**src/rtl/hazard_stall_unit_pkg.sv**
```systemverilog
// Shared decode-stage pipeline definitions: FSM encoding, register address width, control words.
// Latency: n/a (types and constants only).
// Backpressure: n/a.
package hazard_stall_unit_pkg;

  // 8 general-purpose registers.
  localparam int REG_ADDR_W = 3;

  typedef enum logic {
    ST_RUN   = 1'b0,
    ST_MULTI = 1'b1
  } hz_state_t;

  // ID/EX control word loaded when a bubble is inserted: no writeback,
  // no memory access, no branch. All-zero by construction of the decoder.
  localparam logic [15:0] NOP_CTRL_WORD = 16'h0000;

  // Per-cycle hazard control outputs, bundled so each case below is one word.
  typedef struct packed {
    logic pc_write;
    logic ifid_write;
    logic ifid_flush;
    logic idex_bubble;
    logic stall;
  } hz_ctrl_t;

  localparam hz_ctrl_t CTRL_OFF    = '{1'b0, 1'b0, 1'b0, 1'b0, 1'b0};
  localparam hz_ctrl_t CTRL_NORMAL = '{1'b1, 1'b1, 1'b0, 1'b0, 1'b0};
  // Taken branch: wrong-path fetch is squashed but the PC moves to the target.
  localparam hz_ctrl_t CTRL_BRANCH = '{1'b1, 1'b1, 1'b1, 1'b1, 1'b1};
  // Load-use: freeze PC and IF/ID for one cycle, bubble into EX.
  localparam hz_ctrl_t CTRL_LUH    = '{1'b0, 1'b0, 1'b0, 1'b1, 1'b1};
  // Multi-cycle entry: instruction issues, fetch holds, IF/ID becomes NOP.
  localparam hz_ctrl_t CTRL_ENTRY  = '{1'b0, 1'b1, 1'b1, 1'b0, 1'b1};
  localparam hz_ctrl_t CTRL_MULTI  = '{1'b0, 1'b0, 1'b0, 1'b1, 1'b1};

endpackage

```
**src/rtl/hazard_addr_match.sv**
```systemverilog
// Load-use hit detection: EX-stage load destination vs ID-stage source operands.
// Latency: combinational.
// Backpressure: none; pure function of its inputs.
// Ports: ex_mem_read/ex_wb_en/ex_dst_addr describe the EX instruction;
//        id_*_addr/id_*_used describe the ID operands; luh is the hit flag.
module hazard_addr_match #(
  parameter int REG_ADDR_W = 3
) (
  input  logic                  ex_mem_read,
  input  logic                  ex_wb_en,
  input  logic [REG_ADDR_W-1:0] ex_dst_addr,
  input  logic [REG_ADDR_W-1:0] id_src_addr,
  input  logic [REG_ADDR_W-1:0] id_dst_addr,
  input  logic                  id_src_used,
  input  logic                  id_dst_used,
  output logic                  luh
);

  logic src_hit;
  logic dst_hit;

  // Operands the ID instruction does not read can never create a hazard.
  assign src_hit = id_src_used && (id_src_addr == ex_dst_addr);
  assign dst_hit = id_dst_used && (id_dst_addr == ex_dst_addr);

  // A load that does not write back (e.g. discarded result) never stalls.
  assign luh = ex_mem_read && ex_wb_en && (src_hit || dst_hit);

endmodule

```
**src/rtl/hazard_stall_unit.sv**
```systemverilog
// Decode-stage hazard controller: load-use stall, multi-cycle memory hold, taken-branch flush.
// Latency: control outputs are combinational (Mealy) on the current-cycle inputs; counter updates on the edge.
// Backpressure: stalls fetch by dropping pc_write/ifid_write; no upstream handshake.
// Ports: clk/rst; id_* (ID operands and multi-mem flag); ex_* (EX load/writeback/branch);
//        pc_write, ifid_write, ifid_flush, idex_bubble, stall; stall_count (saturating).
module hazard_stall_unit #(
  parameter int REG_ADDR_W   = 3,
  parameter int MULTI_CYCLES = 2,
  parameter int CNT_W        = 16
) (
  input  logic                  clk,
  input  logic                  rst,
  input  logic [REG_ADDR_W-1:0] id_src_addr,
  input  logic [REG_ADDR_W-1:0] id_dst_addr,
  input  logic                  id_src_used,
  input  logic                  id_dst_used,
  input  logic                  id_multi_mem,
  input  logic [REG_ADDR_W-1:0] ex_dst_addr,
  input  logic                  ex_mem_read,
  input  logic                  ex_wb_en,
  input  logic                  ex_branch_taken,
  output logic                  pc_write,
  output logic                  ifid_write,
  output logic                  ifid_flush,
  output logic                  idex_bubble,
  output logic                  stall,
  output logic [CNT_W-1:0]      stall_count
);

  import hazard_stall_unit_pkg::*;

  // Hold counter only needs to reach MULTI_CYCLES-1.
  localparam int HOLD_W = (MULTI_CYCLES > 2) ? $clog2(MULTI_CYCLES) : 1;
  localparam logic [HOLD_W-1:0] HOLD_INIT = HOLD_W'(MULTI_CYCLES - 1);
  localparam logic [HOLD_W-1:0] HOLD_ONE  = HOLD_W'(1);

  hz_state_t         state_q, state_d;
  logic [HOLD_W-1:0] hold_q, hold_d;
  hz_ctrl_t          ctrl;
  logic              luh;

  hazard_addr_match #(
    .REG_ADDR_W (REG_ADDR_W)
  ) u_addr_match (
    .ex_mem_read (ex_mem_read),
    .ex_wb_en    (ex_wb_en),
    .ex_dst_addr (ex_dst_addr),
    .id_src_addr (id_src_addr),
    .id_dst_addr (id_dst_addr),
    .id_src_used (id_src_used),
    .id_dst_used (id_dst_used),
    .luh         (luh)
  );

  always_comb begin
    ctrl    = CTRL_NORMAL;
    state_d = state_q;
    hold_d  = hold_q;
    if (rst) begin
      // Outputs are forced quiet while reset is held, independent of the edge.
      ctrl = CTRL_OFF;
    end else if (ex_branch_taken) begin
      // Branch wins over everything and aborts an in-flight multi-cycle hold.
      ctrl    = CTRL_BRANCH;
      state_d = ST_RUN;
      hold_d  = '0;
    end else if (state_q == ST_MULTI) begin
      // IF/ID holds a NOP here, so ID-side hazards are meaningless.
      ctrl   = CTRL_MULTI;
      hold_d = hold_q - HOLD_ONE;
      if (hold_q == HOLD_ONE) begin
        state_d = ST_RUN;
      end
    end else if (luh) begin
      // The load moves on to MEM, so one cycle is enough; forwarding covers the rest.
      ctrl = CTRL_LUH;
    end else if (id_multi_mem) begin
      ctrl    = CTRL_ENTRY;
      state_d = ST_MULTI;
      hold_d  = HOLD_INIT;
    end
  end

  always_ff @(posedge clk or posedge rst) begin
    if (rst) begin
      state_q     <= ST_RUN;
      hold_q      <= '0;
      stall_count <= '0;
    end else begin
      state_q <= state_d;
      hold_q  <= hold_d;
      if (ctrl.stall && (stall_count != {CNT_W{1'b1}})) begin
        stall_count <= stall_count + CNT_W'(1);
      end
    end
  end

  assign pc_write    = ctrl.pc_write;
  assign ifid_write  = ctrl.ifid_write;
  assign ifid_flush  = ctrl.ifid_flush;
  assign idex_bubble = ctrl.idex_bubble;
  assign stall       = ctrl.stall;

endmodule

```
**config.mk**
```make
export PLATFORM = asap7
export DESIGN_NAME = hazard_stall_unit
export DESIGN_NICKNAME = d
export VERILOG_FILES = /design/src/rtl/hazard_stall_unit_pkg.sv /design/src/rtl/hazard_addr_match.sv /design/src/rtl/hazard_stall_unit.sv
export SDC_FILE = /design/constraint.sdc
export NUM_CORES = 1
export LEC_CHECK = 0
export BUFFER_PORTS_ARGS = -buffer_cell BUFx4_ASAP7_75t_R
export CAP_MARGIN = 20
export CORE_MARGIN = 1.5
export CORE_UTILIZATION = 51
export CORNER = TC
export DETAILED_ROUTE_END_ITERATION = 12
export GPL_TIMING_DRIVEN = 0
export PLACE_DENSITY_LB_ADDON = 0.25
export SYNTH_ARGS = -nofsm -noshare
export SYNTH_HDL_FRONTEND = slang
export SYNTH_HIERARCHICAL = 1
export SYNTH_MINIMUM_KEEP_SIZE = 0
export SYNTH_SLANG_ARGS = --single-unit
```
**constraint.sdc**
```tcl
# times in ps, capacitances in fF
create_clock -name clk -period 380 [get_ports clk]
set_clock_uncertainty 10 [all_clocks]
set_input_delay 38 -clock clk [delete_from_list [all_inputs] [get_ports clk]]
set_output_delay 38 -clock clk [all_outputs]
set_load 2 [all_outputs]
```
After elaboration in Yosys (flattened, before gate mapping)
Cells that the tools add are included.
{"block": "totals", "register_bits": 18, "input_bits": 17, "out_inout_bits": 21, "elab_cells": 32}
{"block": "classes", "add_sub_neg": 2, "n_eq_ne": 4, "muxes": 14, "bitwise": 1, "n_reduce_logical": 8}
{"operator": "$mux W5", "count": 5}
{"operator": "$add A16 B1 Y16 const B", "count": 1}
{"operator": "$ne A16 B16 Y1 const B", "count": 1}
{"operator": "$mux W1", "count": 9}
{"operator": "$eq A3 B3 Y1", "count": 2}
{"operator": "$logic_and A1 B1 Y1", "count": 5}
{"operator": "$ne A3 B3 Y1 const B", "count": 1}
{"operator": "$reduce_and A3 Y1", "count": 1}
{"operator": "$reduce_bool A3 Y1", "count": 1}
{"operator": "$logic_or A1 B1 Y1", "count": 1}
{"operator": "$not A1 Y1", "count": 1}
{"operator": "$sub A1 B1 Y1 const B", "count": 1}

Logic depth before layout (Yosys ltp)
Gate-level depths: netlist (run 1).
{"block": "depth", "ltp_word": 9, "depth_mapped": 8}

Modules after synthesis
Netlist (run 1), hierarchy kept.
{"module": "hazard_stall_unit", "instances": 1, "cells_per_inst": 99, "area_each_um2": 14.230, "seq_area_each_um2": 6.823}
{"module": "hazard_addr_match", "instances": 1, "cells_per_inst": 9, "area_each_um2": 1.283, "seq_area_each_um2": 0.000}

Worst setup path after synthesis (run 1)
Ideal clock, no wire load.
{"block": "synth_timing", "kind": "in2reg", "from": "in ex_dst_addr[1]", "to": "reg stall_count[15]", "arrival_ps": 268.9, "required_ps": 343.3, "setup_slack_ps": 74.3, "path_stages": 8, "path_buffers": 0, "cell_sequence": "XNOR2x2 -> AND4x1 -> OA211x2 -> INVx1 -> AO31x2 -> OR5x1 -> OR4x1 -> NAND2x1"}
{"block": "synth_via", "elab_chain_len": 9, "elab_cells_between_ends": 11, "classes_between": "eq/ne (2); mux (4); reduce/logical (5)"}
{"item": "from (decl)", "line": "hazard_stall_unit.sv:18", "rtl": "input logic [REG_ADDR_W-1:0] ex_dst_addr,"}
{"item": "$eq A3 B3 Y1, on equally long branches", "line": "hazard_addr_match.sv:23, hazard_addr_match.sv:24"}
{"item": "$logic_and A1 B1 Y1, on equally long branches", "line": "hazard_addr_match.sv:23, hazard_addr_match.sv:24"}
{"item": "$logic_or A1 B1 Y1 (*)", "line": "hazard_addr_match.sv:27", "rtl": "assign luh = ex_mem_read && ex_wb_en && (src_hit || dst_hit);"}
{"item": "$logic_and A1 B1 Y1 (*)", "line": "hazard_addr_match.sv:27"}
{"item": "net luh", "line": "hazard_stall_unit.sv:40", "rtl": "logic luh;"}
{"item": "$mux W5 (*)", "line": "hazard_stall_unit.sv:74", "rtl": "end else if (luh) begin"}
{"item": "$mux W5 (*)", "line": "hazard_stall_unit.sv:67", "rtl": "end else if (state_q == ST_MULTI) begin"}
{"item": "$mux W5 (*)", "line": "hazard_stall_unit.sv:62", "rtl": "end else if (ex_branch_taken) begin"}
{"item": "$mux W5 (*)", "line": "hazard_stall_unit.sv:59", "rtl": "if (rst) begin"}
{"item": "$logic_and A1 B1 Y1 (*)", "line": "hazard_stall_unit.sv:92", "rtl": "if (ctrl.stall && (stall_count != {CNT_W{1'b1}})) begin"}
{"item": "to (signal assigned)", "line": "hazard_stall_unit.sv:93", "rtl": "stall_count <= stall_count + CNT_W'(1);"}
{"item": "to (decl)", "line": "hazard_stall_unit.sv:27", "rtl": "output logic [CNT_W-1:0] stall_count"}
Mark *: on every way through the listed nets, which the timed path passes. The rest lies on a longest branch.
A chain may end at the register's enable or synchronous reset.

Worst setup path in the final report (run 1)
{"block": "layout_timing", "from": "in ex_dst_addr[0]", "to": "out ifid_flush"}
{"block": "layout_via", "elab_chain_len": 8, "elab_cells_between_ends": 10, "classes_between": "eq/ne (2); mux (4); reduce/logical (4)"}
{"item": "$eq A3 B3 Y1, on equally long branches", "line": "hazard_addr_match.sv:23, hazard_addr_match.sv:24"}
{"item": "$logic_and A1 B1 Y1, on equally long branches", "line": "hazard_addr_match.sv:23, hazard_addr_match.sv:24"}
{"item": "$logic_or A1 B1 Y1 (*)", "line": "hazard_addr_match.sv:27"}
{"item": "$logic_and A1 B1 Y1 (*)", "line": "hazard_addr_match.sv:27"}
{"item": "net luh", "line": "hazard_stall_unit.sv:40"}
{"item": "$mux W5 (*)", "line": "hazard_stall_unit.sv:74"}
{"item": "$mux W5 (*)", "line": "hazard_stall_unit.sv:67"}
{"item": "$mux W5 (*)", "line": "hazard_stall_unit.sv:62"}
{"item": "$mux W5 (*)", "line": "hazard_stall_unit.sv:59"}
{"item": "to (decl)", "line": "hazard_stall_unit.sv:24", "rtl": "output logic ifid_flush,"}
Marks and branches as above.

==> reports/results.md, run 1 <==
- outcome: completed
- TritonCTS Sinks: 18
- final-layout fill cell count: 140
- most used cell along the critical path: BUFx4
- CP endpoint kind: output pin
- placeable core area: 28.0 µm²
- die area: 72.5 µm²
- CTS Buf Count: 3
- Max-Slew Margin vs Limit: 48.6%
- critical path start-end classification: primary input to output pin
- M4 wire len: 46 µm
- routability cong.: 0.492
- startpoint kind of the worst setup timing path: primary input
- timing-limited maximum frequency: 3300 MHz
- clock network latency to the later pin of the worst-skew pair: 46 ps
- hold-critical path endpoint: hold_q$_DFFE_PP0P_
- slowest cell delay on critical path: 29 ps
- final cell area excluding filler cells: 21.5 µm²
- global-route total usage across every layer: 5.51%
- post-route ant nets: 0
- maximum fanout along the worst path: 4
- Worst EP required: 332 ps
- routed len/inst: 1.47 µm
- Starting Density: 55.4%
- cts repair resizes: 0
- Final Cycle Share: 79.7%
- total overflow reported by the global router: 0
- pwr/cell area: 11400 nW/µm²
- H-Tree Depth: 1
- placed wire-length estimate: 255 µm
- unrepaired setup endpoints after global routing: no
- buffers plus inverters on the worst setup path: 3
- final wirelength: 300 µm
- number of DRC violations after detailed-routing iteration 0: 22
- first-pass GRT wire length: 511 µm
- actual slew at the worst max-slew pin: 165 ps
- Cell variety after synth: 20
- final layout net count: 184
- time the final worst path needs with I/O delays and setup: 303 ps
- DRC Markers: 0
- worst ir drop on vdd: 6.10 mV
- number of rows created at floorplan: 19
- length of the first detailed-routing pass in iterations: 2
- origin of the worst min-delay path: rst
- I/O pin cnt: 38
- vias after detailed routing: 1161
- instance area at placement: 21.1 µm²
- die width: 8.52 µm
- Post-Place Cells: 200
- number of max-cap violations: 0
- relative area change from synthesis to final layout: 38.8%
- Final Instance Count excl. Fillers: 204
- library cell contributing the largest single delay on the critical path: AND4x1
- portion of the post-synthesis area used by sequential elements: 44.0%
- largest buffer count on any clock path: 2
- Final TNS setup: 0 ps
- endpoint of the most critical register-to-register path: stall_count[7]$_DFFE_PP0P_
- average footprint of a synthesized cell: 0.144 µm²
- Hold Fails Final Rpt: 0
- Post-CTS Repair Setup Buffers: 0
- count of cells along the worst hold path: 2
- count of yosys warnings during synthesis: 33
- vias in the first global route: 1170
- data arrival time of the critical path: 255 ps
- root buffer cell: BUFx2
- CTS tree: done
- maximum number of pins on one net before global-route repair: 22
- Critical R2R Launch: stall_count[9]$_DFFE_PP0P_
- post-cts hold buffer count: 0
- final setup fails: 0
- Syn Std Cell Area: 15.5 µm²
- R2R Setup Slk: 100 ps
- number of max-slew violations in the final report: 0
- hold crit path type: primary input to flip-flop
- total of buffers placed on input and output ports: 37
- M3 Routed Length: 143 µm
- leakage power summed over all cells: 14.5 nW
- antenna diode count: 0
- post-DR vias/cell: 5.69
- list of cells traversed by the critical path: BUFx4 -> XNOR2x2 -> AND4x1 -> OA211x2 -> INVx1 -> AO21x1 -> AND2x2 -> OA21x2 -> BUFx4
- post-synthesis register bit count: 18
- gate count of the mapped netlist: 108
- R2R cell count: 5
- wire length on M2: 94 µm
- Largest delay share family, worst path: compound AO/OA/AOI/OAI gates
- height of the die: 8.52 µm
- register clock-pin slew on the reported worst setup and hold paths: 30 ps
- fraction of layout cells with a size suffix above 1: 39.2%
==> report_power, final <==
part	internal, mW	switching [mW]	total [mW]
clock	0.0169	0.0174	0.0344
sequential	0.0778	0.0230	0.101
combinational	0.0642	0.0455	0.110
==> worst max-delay path by stage <==
stage,startpoint,end,slack [ps],cells past startpoint
after floorplan,ex_dst_addr[1],stall_count[15]$_DFFE_PP0P_,74,8
after global routing,ex_dst_addr[2],ifid_flush,72,9
after global placement,ex_dst_addr[1],stall_count[15]$_DFFE_PP0P_,40,9
after CTS,ex_dst_addr[0],ifid_flush,77,9
after detailed placement,ex_dst_addr[0],stall_count[15]$_DFFE_PP0P_,38,9
final,ex_dst_addr[0],ifid_flush,77,9
==> state kept, by name (all words and copies together) (netlist names) <==
name         count
hold_q           1
stall_count     16
state_q          1
==> Yosys cell counts, drive strengths merged <==
cell type,n,share of area [%]
AND2,5,2.8
AND3,1,0.56
AND4,2,1.3
AO21,5,2.8
AO31,1,1.5
AO32,1,0.75
DFFASRHQN,18,44
INV,24,6.8
NAND2,3,1.7
NOR2,3,1.7
NOR3,1,1.0
OA21,5,3.3
OA211,1,0.75
OAI21,4,3.0
OR3,5,2.8
OR4,11,7.2
OR5,1,0.75
TIEHI,1,0.28
XNOR2,16,17
==> worst register-to-register path, stage delays in order, from the launching register on <==
cell and delay, ps:
DFFASRHQNx1 83, OR4x1 37, NOR3x1 25, OR3x1 42, OR4x1 47, XNOR2x1 15
==> logic make-up (layout without fill, tap and decap cells) <==
logic type / after synthesis / after routing / share of synthesized area, %
simple gates: 32 / 32 / 19.9
buf+inv: 24 / 65 / 6.77
flops: 18 / 18 / 44.0
compound gates: 17 / 17 / 12.1
xor+xnor: 16 / 16 / 16.9
other cells: 1 / 18 / 0.282
==> cells in the final DEF, fill, tap and decap left out <==
master,instances
OR5x1,1
NAND2x1,3
AO21x1,5
OA21x2,5
OR4x1,11
XNOR2x1,4
AO31x2,1
AND3x1,1
AND4x1,2
BUFx4,37
OAI21x1,4
OA211x2,1
NOR2x1,3
BUFx2,3
BUFx8,1
TIEHIx1,18
AO32x1,1
INVx1,24
AND2x2,5
XNOR2x2,12
OR3x1,5
DFFASRHQNx1,18
NOR3x1,1
==> per-layer routing <==
layer	vias up	GRT usage, %	share of wire (%)
M2	616	10.4	31
M6	0	0	0
M1	446	-	-
M5	0	1.79	5.0
M4	23	4.17	15
M7	-	0	0
M3	76	10.7	48
==> through the flow <==
| step | total power [mW] | setup slack [ps] | hold slack, ps | util [%] |
|---|---|---|---|---|
| 6_report | 0.245 | 77.1 | 13.7 | 77.0 |
| 5_1_grt | 0.255 | 71.9 | 10.4 | 77.0 |
| 4_1_cts | 0.247 | 77.1 | 11.9 | 77.0 |
| 3_3_place_gp | 0.211 | 39.9 | 48.6 | 75.6 |
| 2_1_floorplan | 0.168 | 74.3 | 38.7 | - |
| 3_5_place_dp | 0.214 | 38.0 | 49.4 | 75.6 |
==> area by class of cell <==
| type | instances | area (µm²) | share of cell area (%) |
|---|---|---|---|
| Clock buffer | 4 | 0.394 | 1.83 |
| Multi-Input combinational cell | 65 | 7.60 | 35.3 |
| Timing Repair Buffer | 37 | 3.78 | 17.5 |
| Tap cell | 38 | 1.11 | 5.15 |
| Tie cell | 18 | 0.787 | 3.66 |
| Sequential cell | 18 | 6.82 | 31.7 |
| Inverter | 24 | 1.05 | 4.87 |
(Power assumes the default switching activity.)
==> run 2: changes to the inputs <==
==> constraint.sdc (replaced) <==
# times in ps, capacitances in fF
create_clock -name clk -period 280 [get_ports clk]
set_clock_uncertainty 10 [all_clocks]
set_input_delay 28 -clock clk [delete_from_list [all_inputs] [get_ports clk]]
set_output_delay 28 -clock clk [all_outputs]
set_load 2 [all_outputs]
==> run 2 against run 1 <==
- worst hold slack got worse by 11 ps
- clock power rose by 35%
- non-clock buffer count rose by 7
- register-to-register slack got worse by 98 ps
- final area rose by 3.0%
- sequential cell count did not move
- largest power group unchanged
==> reports/results.md, run 2 (synthesized netlist as in run 1, its figures left out) <==
- root buffer cell: BUFx2, unchanged
- slowest cell delay on critical path: 78 ps, was 29 ps
- length of the first detailed-routing pass in iterations: 2, unchanged
- DRC Markers: 0, unchanged
- maximum fanout along the worst path: 5, was 4
- R2R cell count: 4, was 5
- largest registers: stall_count x16, hold_q x1, state_q x1, unchanged
- height of the die: 8.52 µm, unchanged
- routed len/inst: 1.45 µm, was 1.47 µm
- total area of multi-input combinational cells: 7.60 µm², unchanged
- I/O pin cnt: 38, unchanged
- die width: 8.52 µm, unchanged
- data arrival time of the critical path: 298 ps, was 255 ps
- startpoint kind of the worst setup timing path: flip-flop, was primary input
- hold crit path type: primary input to flip-flop, unchanged
- maximum number of pins on one net before global-route repair: 22, unchanged
- routability cong.: 0.490, was 0.492
- Total Power: 0.351 mW, was 0.245 mW
- most frequent standard cell in the layout excluding fill and tap cells: BUFx4, unchanged
- register clock-pin slew on the reported worst setup and hold paths: 31 ps, was 30 ps
- switching pwr: 0.121 mW, was 0.0859 mW
- die area: 72.5 µm², unchanged
- outcome: completed, unchanged
- vias in the first global route: 1112, was 1170
- CTS Buf Count: 3, unchanged
- Post-Place Cells: 200, unchanged
- pwr/cell area: 15800 nW/µm², was 11400 nW/µm²
- CP endpoint kind: flip-flop, was output pin
- final layout net count: 191, was 184
- list of cells traversed by the critical path: OR4x1 -> OR5x1 -> OR4x1 -> NAND2x1, was BUFx4 -> XNOR2x2 -> AND4x1 -> OA211x2 -> INVx1 -> AO21x1 -> AND2x2 -> OA21x2 -> BUFx4
- sequential cell fraction of total power: 36.6%, was 41.2%
- Final Cycle Share: 99.2%
- Hold Fails Final Rpt: 0, unchanged
- Max-Slew Margin vs Limit: 48.7%, was 48.6%
- library cell contributing the largest single delay on the critical path: DFFASRHQNx1, was AND4x1
- Worst EP required: 300 ps, was 332 ps
- commonest cells after routing, fill and taps aside: 35 x BUFx4, 23 x INVx1, 18 x DFFASRHQNx1, 18 x TIEHIx1, 12 x XNOR2x2, was 37 x BUFx4, 24 x INVx1, 18 x DFFASRHQNx1, 18 x TIEHIx1, 12 x XNOR2x2
- number of max-cap violations: 0, unchanged
- number of flip-flops in the largest register: 16, unchanged
- total of buffers placed on input and output ports: 37, unchanged
- fraction of layout cells with a size suffix above 1: 42.2%, was 39.2%
- Final Instance Count excl. Fillers: 211, was 204
- vias after detailed routing: 1182, was 1161
- timing-limited maximum frequency: 3600 MHz
- area used by sequential logic in the layout: 6.82 µm², unchanged
- placed wire-length estimate: 250 µm, was 255 µm
- worst ir drop on vdd: 9.79 mV, was 6.10 mV
- H-Tree Depth: 1, unchanged
- post-route ant nets: 0, unchanged
- switching fraction of total power: 34.4%, was 35.1%
- number of DRC violations after detailed-routing iteration 0: 32, was 22
- TritonCTS Sinks: 18, unchanged
- count of cells along the worst hold path: 2, unchanged
- final wirelength: 305 µm, was 300 µm
- global-route total usage across every layer: 5.25%, was 5.51%
- most used cell along the critical path: OR4x1, was BUFx4
- post-DR vias/cell: 5.60, was 5.69
- number of max-slew violations in the final report: 0, unchanged
- placeable core area: 28.0 µm², unchanged
- clock network latency to the later pin of the worst-skew pair: 45 ps, was 46 ps
- CTS tree: done, unchanged
- antenna diode count: 0, unchanged
- actual slew at the worst max-slew pin: 164 ps, was 165 ps
- leakage power summed over all cells: 15.4 nW, was 14.5 nW
- largest buffer count on any clock path: 2, unchanged
- register with the most flip-flops: stall_count, unchanged
- internal power: 0.230 mW, was 0.159 mW
- total overflow reported by the global router: 0, unchanged
- final setup fails: 0, unchanged
- time the final worst path needs with I/O delays and setup: 278 ps
- proportion of power drawn by combinational gates: 50.2%, was 44.8%
- relative contribution of the clock network to total power: 13.2%, was 14.0%
- critical path start-end classification: flip-flop to flip-flop, was primary input to output pin
- first-pass GRT wire length: 479 µm, was 511 µm
- relative area change from synthesis to final layout: 43.0%, was 38.8%
- Starting Density: 55.4%, unchanged
- number of rows created at floorplan: 19, unchanged
- final-layout fill cell count: 143, was 140
[run 2: power by group through the flow]
stage | Combinational [mW] | Sequential, mW | Clock (mW)
finish | 0.176 | 0.128 | 0.0463
global route | 0.185 | 0.130 | 0.0484
CTS | 0.160 | 0.132 | 0.0466
detailed placement | 0.151 | 0.139 | 0
global placement | 0.149 | 0.138 | 0
floorplan | 0.0941 | 0.134 | 0
[run 2: what timing repair did]
action                                  4_1_cts  5_1_grt
pin swaps                                     0        5
hold buffers                                  0        0
endpoints found under the setup margin        2        7
resized for setup                             0        2
endpoints found under the hold margin         0        0
setup buffers                                 2        5
[run 2: routing by layer]
layer | up-vias | routed length, µm | track usage [%]
M1 | 460 | - | -
M2 | 625 | 96 | 9.61
M3 | 74 | 141 | 9.99
M4 | 23 | 48 | 4.28
M5 | 0 | 18 | 2.03
M6 | 0 | 0 | 0
M7 | - | 0 | 0
[run 2: stage by stage]
step           cell area (µm²)  hold WS [ps]  setup WS [ps]  util, %  TNS, ps
4_1_cts                   21.7          1.21          0.791     77.6        0
6_report                  22.2          2.48           2.25     79.3        0
3_3_place_gp              21.2          48.5          -40.0     75.6     -348
5_1_grt                   22.2         0.294          -1.03     79.3    -1.03
3_5_place_dp              21.2          48.9          -46.1     75.6     -385
2_1_floorplan             16.3          28.7          -8.18        -    -13.8
[run 2: critical path: cells and delay by family (launching register included)]
kind / cells / cell delay (ps)
simple gates: 4 / 173
flops: 1 / 78
[run 2: worst paths after layout]
path / from / to / slack (ps)
worst max-delay path: stall_count[5]$_DFFE_PP0P_ / stall_count[15]$_DFFE_PP0P_ / 2
worst max register to register: stall_count[5]$_DFFE_PP0P_ / stall_count[15]$_DFFE_PP0P_ / 2
worst min-delay path: rst / hold_q$_DFFE_PP0P_ / 2
worst min register to register: stall_count[15]$_DFFE_PP0P_ / stall_count[15]$_DFFE_PP0P_ / 48
min in group asynchronous: rst / stall_count[7]$_DFFE_PP0P_ / 21
max in group asynchronous: rst / stall_count[14]$_DFFE_PP0P_ / 209
[run 2: final cells by class]
cell class                 instances  share of cell area [%]
multi-input combinational         65                    34.2
timing repair buffer              44                    19.9
clock buffer                       4                    1.77
tap                               38                    4.99
tie                               18                    3.55
sequential                        18                    30.7
inverter                          24                    4.80
==> run 3: changes to the inputs <==
==> constraint.sdc (replaced) <==
# times in ps, capacitances in fF
create_clock -name clk -period 266 [get_ports clk]
set_clock_uncertainty 10 [all_clocks]
set_input_delay 26.6 -clock clk [delete_from_list [all_inputs] [get_ports clk]]
set_output_delay 26.6 -clock clk [all_outputs]
set_load 2 [all_outputs]
==> run 3 against run 2 <==
- sequential power is essentially flat
- critical endpoint is now stall_count[11]$_DFFE_PP0P_
- clock power grew 5.8%
- final cell count increased by 4.3%
- combinational power is 13% higher
- critical path depth up 5
- global-route usage is 0.33 points higher
- first-iteration DRC count rose by 50%
- register-to-register slack gained 3 ps
- clock-buffer cell count stayed put
==> reports/results.md, run 3 (synthesized netlist as in run 1, its figures left out) <==
- Top Metal Used: M5, unchanged
- CTS Buf Count: 3, unchanged
- number of max-slew violations in the final report: 0, unchanged
- number of max-cap violations: 0, unchanged
- final setup fails: 0, unchanged
- setup slack after placement: -54.2 ps, was -46.1 ps
- leakage power summed over all cells: 17.1 nW, was 15.4 nW
- proportion of power drawn by combinational gates: 52.8%, was 50.2%
- global-route total usage across every layer: 5.57%, was 5.25%
- final-layout fill cell count: 119, was 143
- Max-Slew Margin vs Limit: 46.3%, was 48.7%
- M3 Routed Length: 174 µm, was 141 µm
- relative contribution of the clock network to total power: 13.0%, was 13.2%
- outcome: completed, unchanged
- final layout net count: 200, was 191
- fraction of layout cells with a size suffix above 1: 45.6%, was 42.2%
- Hold Fails Final Rpt: 0, unchanged
- hold crit path type: primary input to flip-flop, unchanged
- CP endpoint kind: flip-flop, unchanged
- actual slew at the worst max-slew pin: 172 ps, was 164 ps
- Final Cycle Share: 99.3%
- area used by sequential logic in the layout: 6.82 µm², unchanged
- commonest cells after routing, fill and taps aside: 28 x BUFx4, 23 x INVx1, 18 x DFFASRHQNx1, 18 x TIEHIx1, 15 x BUFx3, was 35 x BUFx4, 23 x INVx1, 18 x DFFASRHQNx1, 18 x TIEHIx1, 12 x XNOR2x2
- time the final worst path needs with I/O delays and setup: 264 ps
- switching fraction of total power: 34.4%, about the same
- wire length on M2: 104 µm, was 96 µm
- maximum number of pins on one net before global-route repair: 22, unchanged
- routed len/inst: 1.54 µm, was 1.45 µm
- M4 wire len: 43 µm, was 48 µm
- final wirelength: 338 µm, was 305 µm
- unrepaired setup endpoints after global routing: yes
- number of DRC violations after detailed-routing iteration 0: 48, was 32
- internal power: 0.247 mW, was 0.230 mW
- relative area change from synthesis to final layout: 49.2%, was 43.0%
- length of the first detailed-routing pass in iterations: 2, unchanged
- TritonCTS Sinks: 18, unchanged
- total overflow reported by the global router: 0, unchanged
- largest registers: stall_count x16, hold_q x1, state_q x1, unchanged
- register clock-pin slew on the reported worst setup and hold paths: 30 ps, was 31 ps
- pwr/cell area: 16300 nW/µm², was 15800 nW/µm²
- final hold slack: 3.50 ps, was 2.48 ps
- number of rows created at floorplan: 19, unchanged
- root buffer cell: BUFx2, unchanged
- data arrival time of the critical path: 282 ps, was 298 ps
- setup ws final: 1.84 ps, was 2.25 ps
- Starting Density: 55.4%, unchanged
- most frequent standard cell in the layout excluding fill and tap cells: BUFx4, unchanged
- post-route ant nets: 0, unchanged
- startpoint kind of the worst setup timing path: primary input, was flip-flop
- I/O pin cnt: 38, unchanged
- H-Tree Depth: 1, unchanged
- worst ir drop on vdd: 10.4 mV, was 9.79 mV
- die width: 8.52 µm, unchanged
- Total Power: 0.377 mW, was 0.351 mW
- antenna diode count: 0, unchanged
- first-pass GRT wire length: 519 µm, was 479 µm
- number of flip-flops in the largest register: 16, unchanged
- maximum fanout along the worst path: 6, was 5
- sequential cell fraction of total power: 34.2%, was 36.6%
- CTS tree: done, unchanged
- register with the most flip-flops: stall_count, unchanged
- routability cong.: 0.493, was 0.490
- largest buffer count on any clock path: 2, unchanged
- placeable core area: 28.0 µm², unchanged
- die area: 72.5 µm², unchanged
- post-DR vias/cell: 5.61, was 5.60
- vias in the first global route: 1202, was 1112
- placed wire-length estimate: 250 µm, about the same
- Worst EP required: 284 ps, was 300 ps
- DRC Markers: 0, unchanged
- vias after detailed routing: 1234, was 1182
- switching pwr: 0.130 mW, was 0.121 mW
- clock network latency to the later pin of the worst-skew pair: 46 ps, was 45 ps
- critical path start-end classification: primary input to flip-flop, was flip-flop to flip-flop
- timing-limited maximum frequency: 3790 MHz
- height of the die: 8.52 µm, unchanged
- total area of multi-input combinational cells: 7.61 µm², was 7.60 µm²
- total of buffers placed on input and output ports: 37, unchanged
[run 3: area by class of cell]
type / instances / area share, %
Inverter: 24 / 4.60
Tap cell: 38 / 4.79
Timing Repair Buffer: 53 / 23.1
Sequential cell: 18 / 29.5
Tie cell: 18 / 3.40
Multi-Input combinational cell: 65 / 32.9
Clock buffer: 4 / 1.70
[run 3: layer usage]
layer,global-route usage [%],vias up
M3,11.8,82
M1,-,480
M2,9.93,651
M5,1.91,0
M4,3.52,21
M6,0,0
M7,0,-
[run 3: worst paths after layout]
path | from | endpoint | slack, ps | cells past startpoint
max | id_src_addr[0] | stall_count[11]$_DFFE_PP0P_ | 2 | 9
min | id_multi_mem | state_q$_DFFE_PP0N_ | 3 | 2
max reg2reg | stall_count[6]$_DFFE_PP0P_ | stall_count[15]$_DFFE_PP0P_ | 5 | 4
min reg2reg | stall_count[15]$_DFFE_PP0P_ | stall_count[15]$_DFFE_PP0P_ | 61 | 2
max in group asynchronous | rst | hold_q$_DFFE_PP0P_ | 191 | 2
min in group asynchronous | rst | stall_count[0]$_DFFE_PP0P_ | 18 | 2
[run 3: power groups by stage]
stage / clock, mW / sequential (mW) / combinational (mW)
after global routing: 0.0514 / 0.130 / 0.209
final: 0.0490 / 0.129 / 0.199
after global placement: 0 / 0.145 / 0.157
after floorplan: 0 / 0.141 / 0.0991
after CTS: 0.0493 / 0.128 / 0.197
after detailed placement: 0 / 0.147 / 0.159
[run 3: worst max-delay path, cell delays in order]
cell and delay, ps:
BUFx4 22, XNOR2x2 28, AND4x1 27, OA211x2 28, INVx2 11, AO31x2 29, OR4x1 50, OR4x1 46
XNOR2x1 14
[run 3: repair_timing]
action	4_1_cts	5_1_grt
setup buffers	9	6
pin swaps	1	17
gates resized for setup	2	10
endpoints found under the hold margin	0	1
hold buffers	0	1
endpoints found under the setup margin	13	10
[run 3: per-stage QoR]
stage,cells,setup TNS [ps],cell area [µm²],utilization [%]
after floorplan,125,-111,16.3,-
after global placement,200,-564,21.2,75.6
after detailed placement,200,-575,21.2,75.6
after CTS,213,-0.989,22.4,79.9
after global routing,220,-4.47,23.1,82.7
final,220,0,23.1,82.7
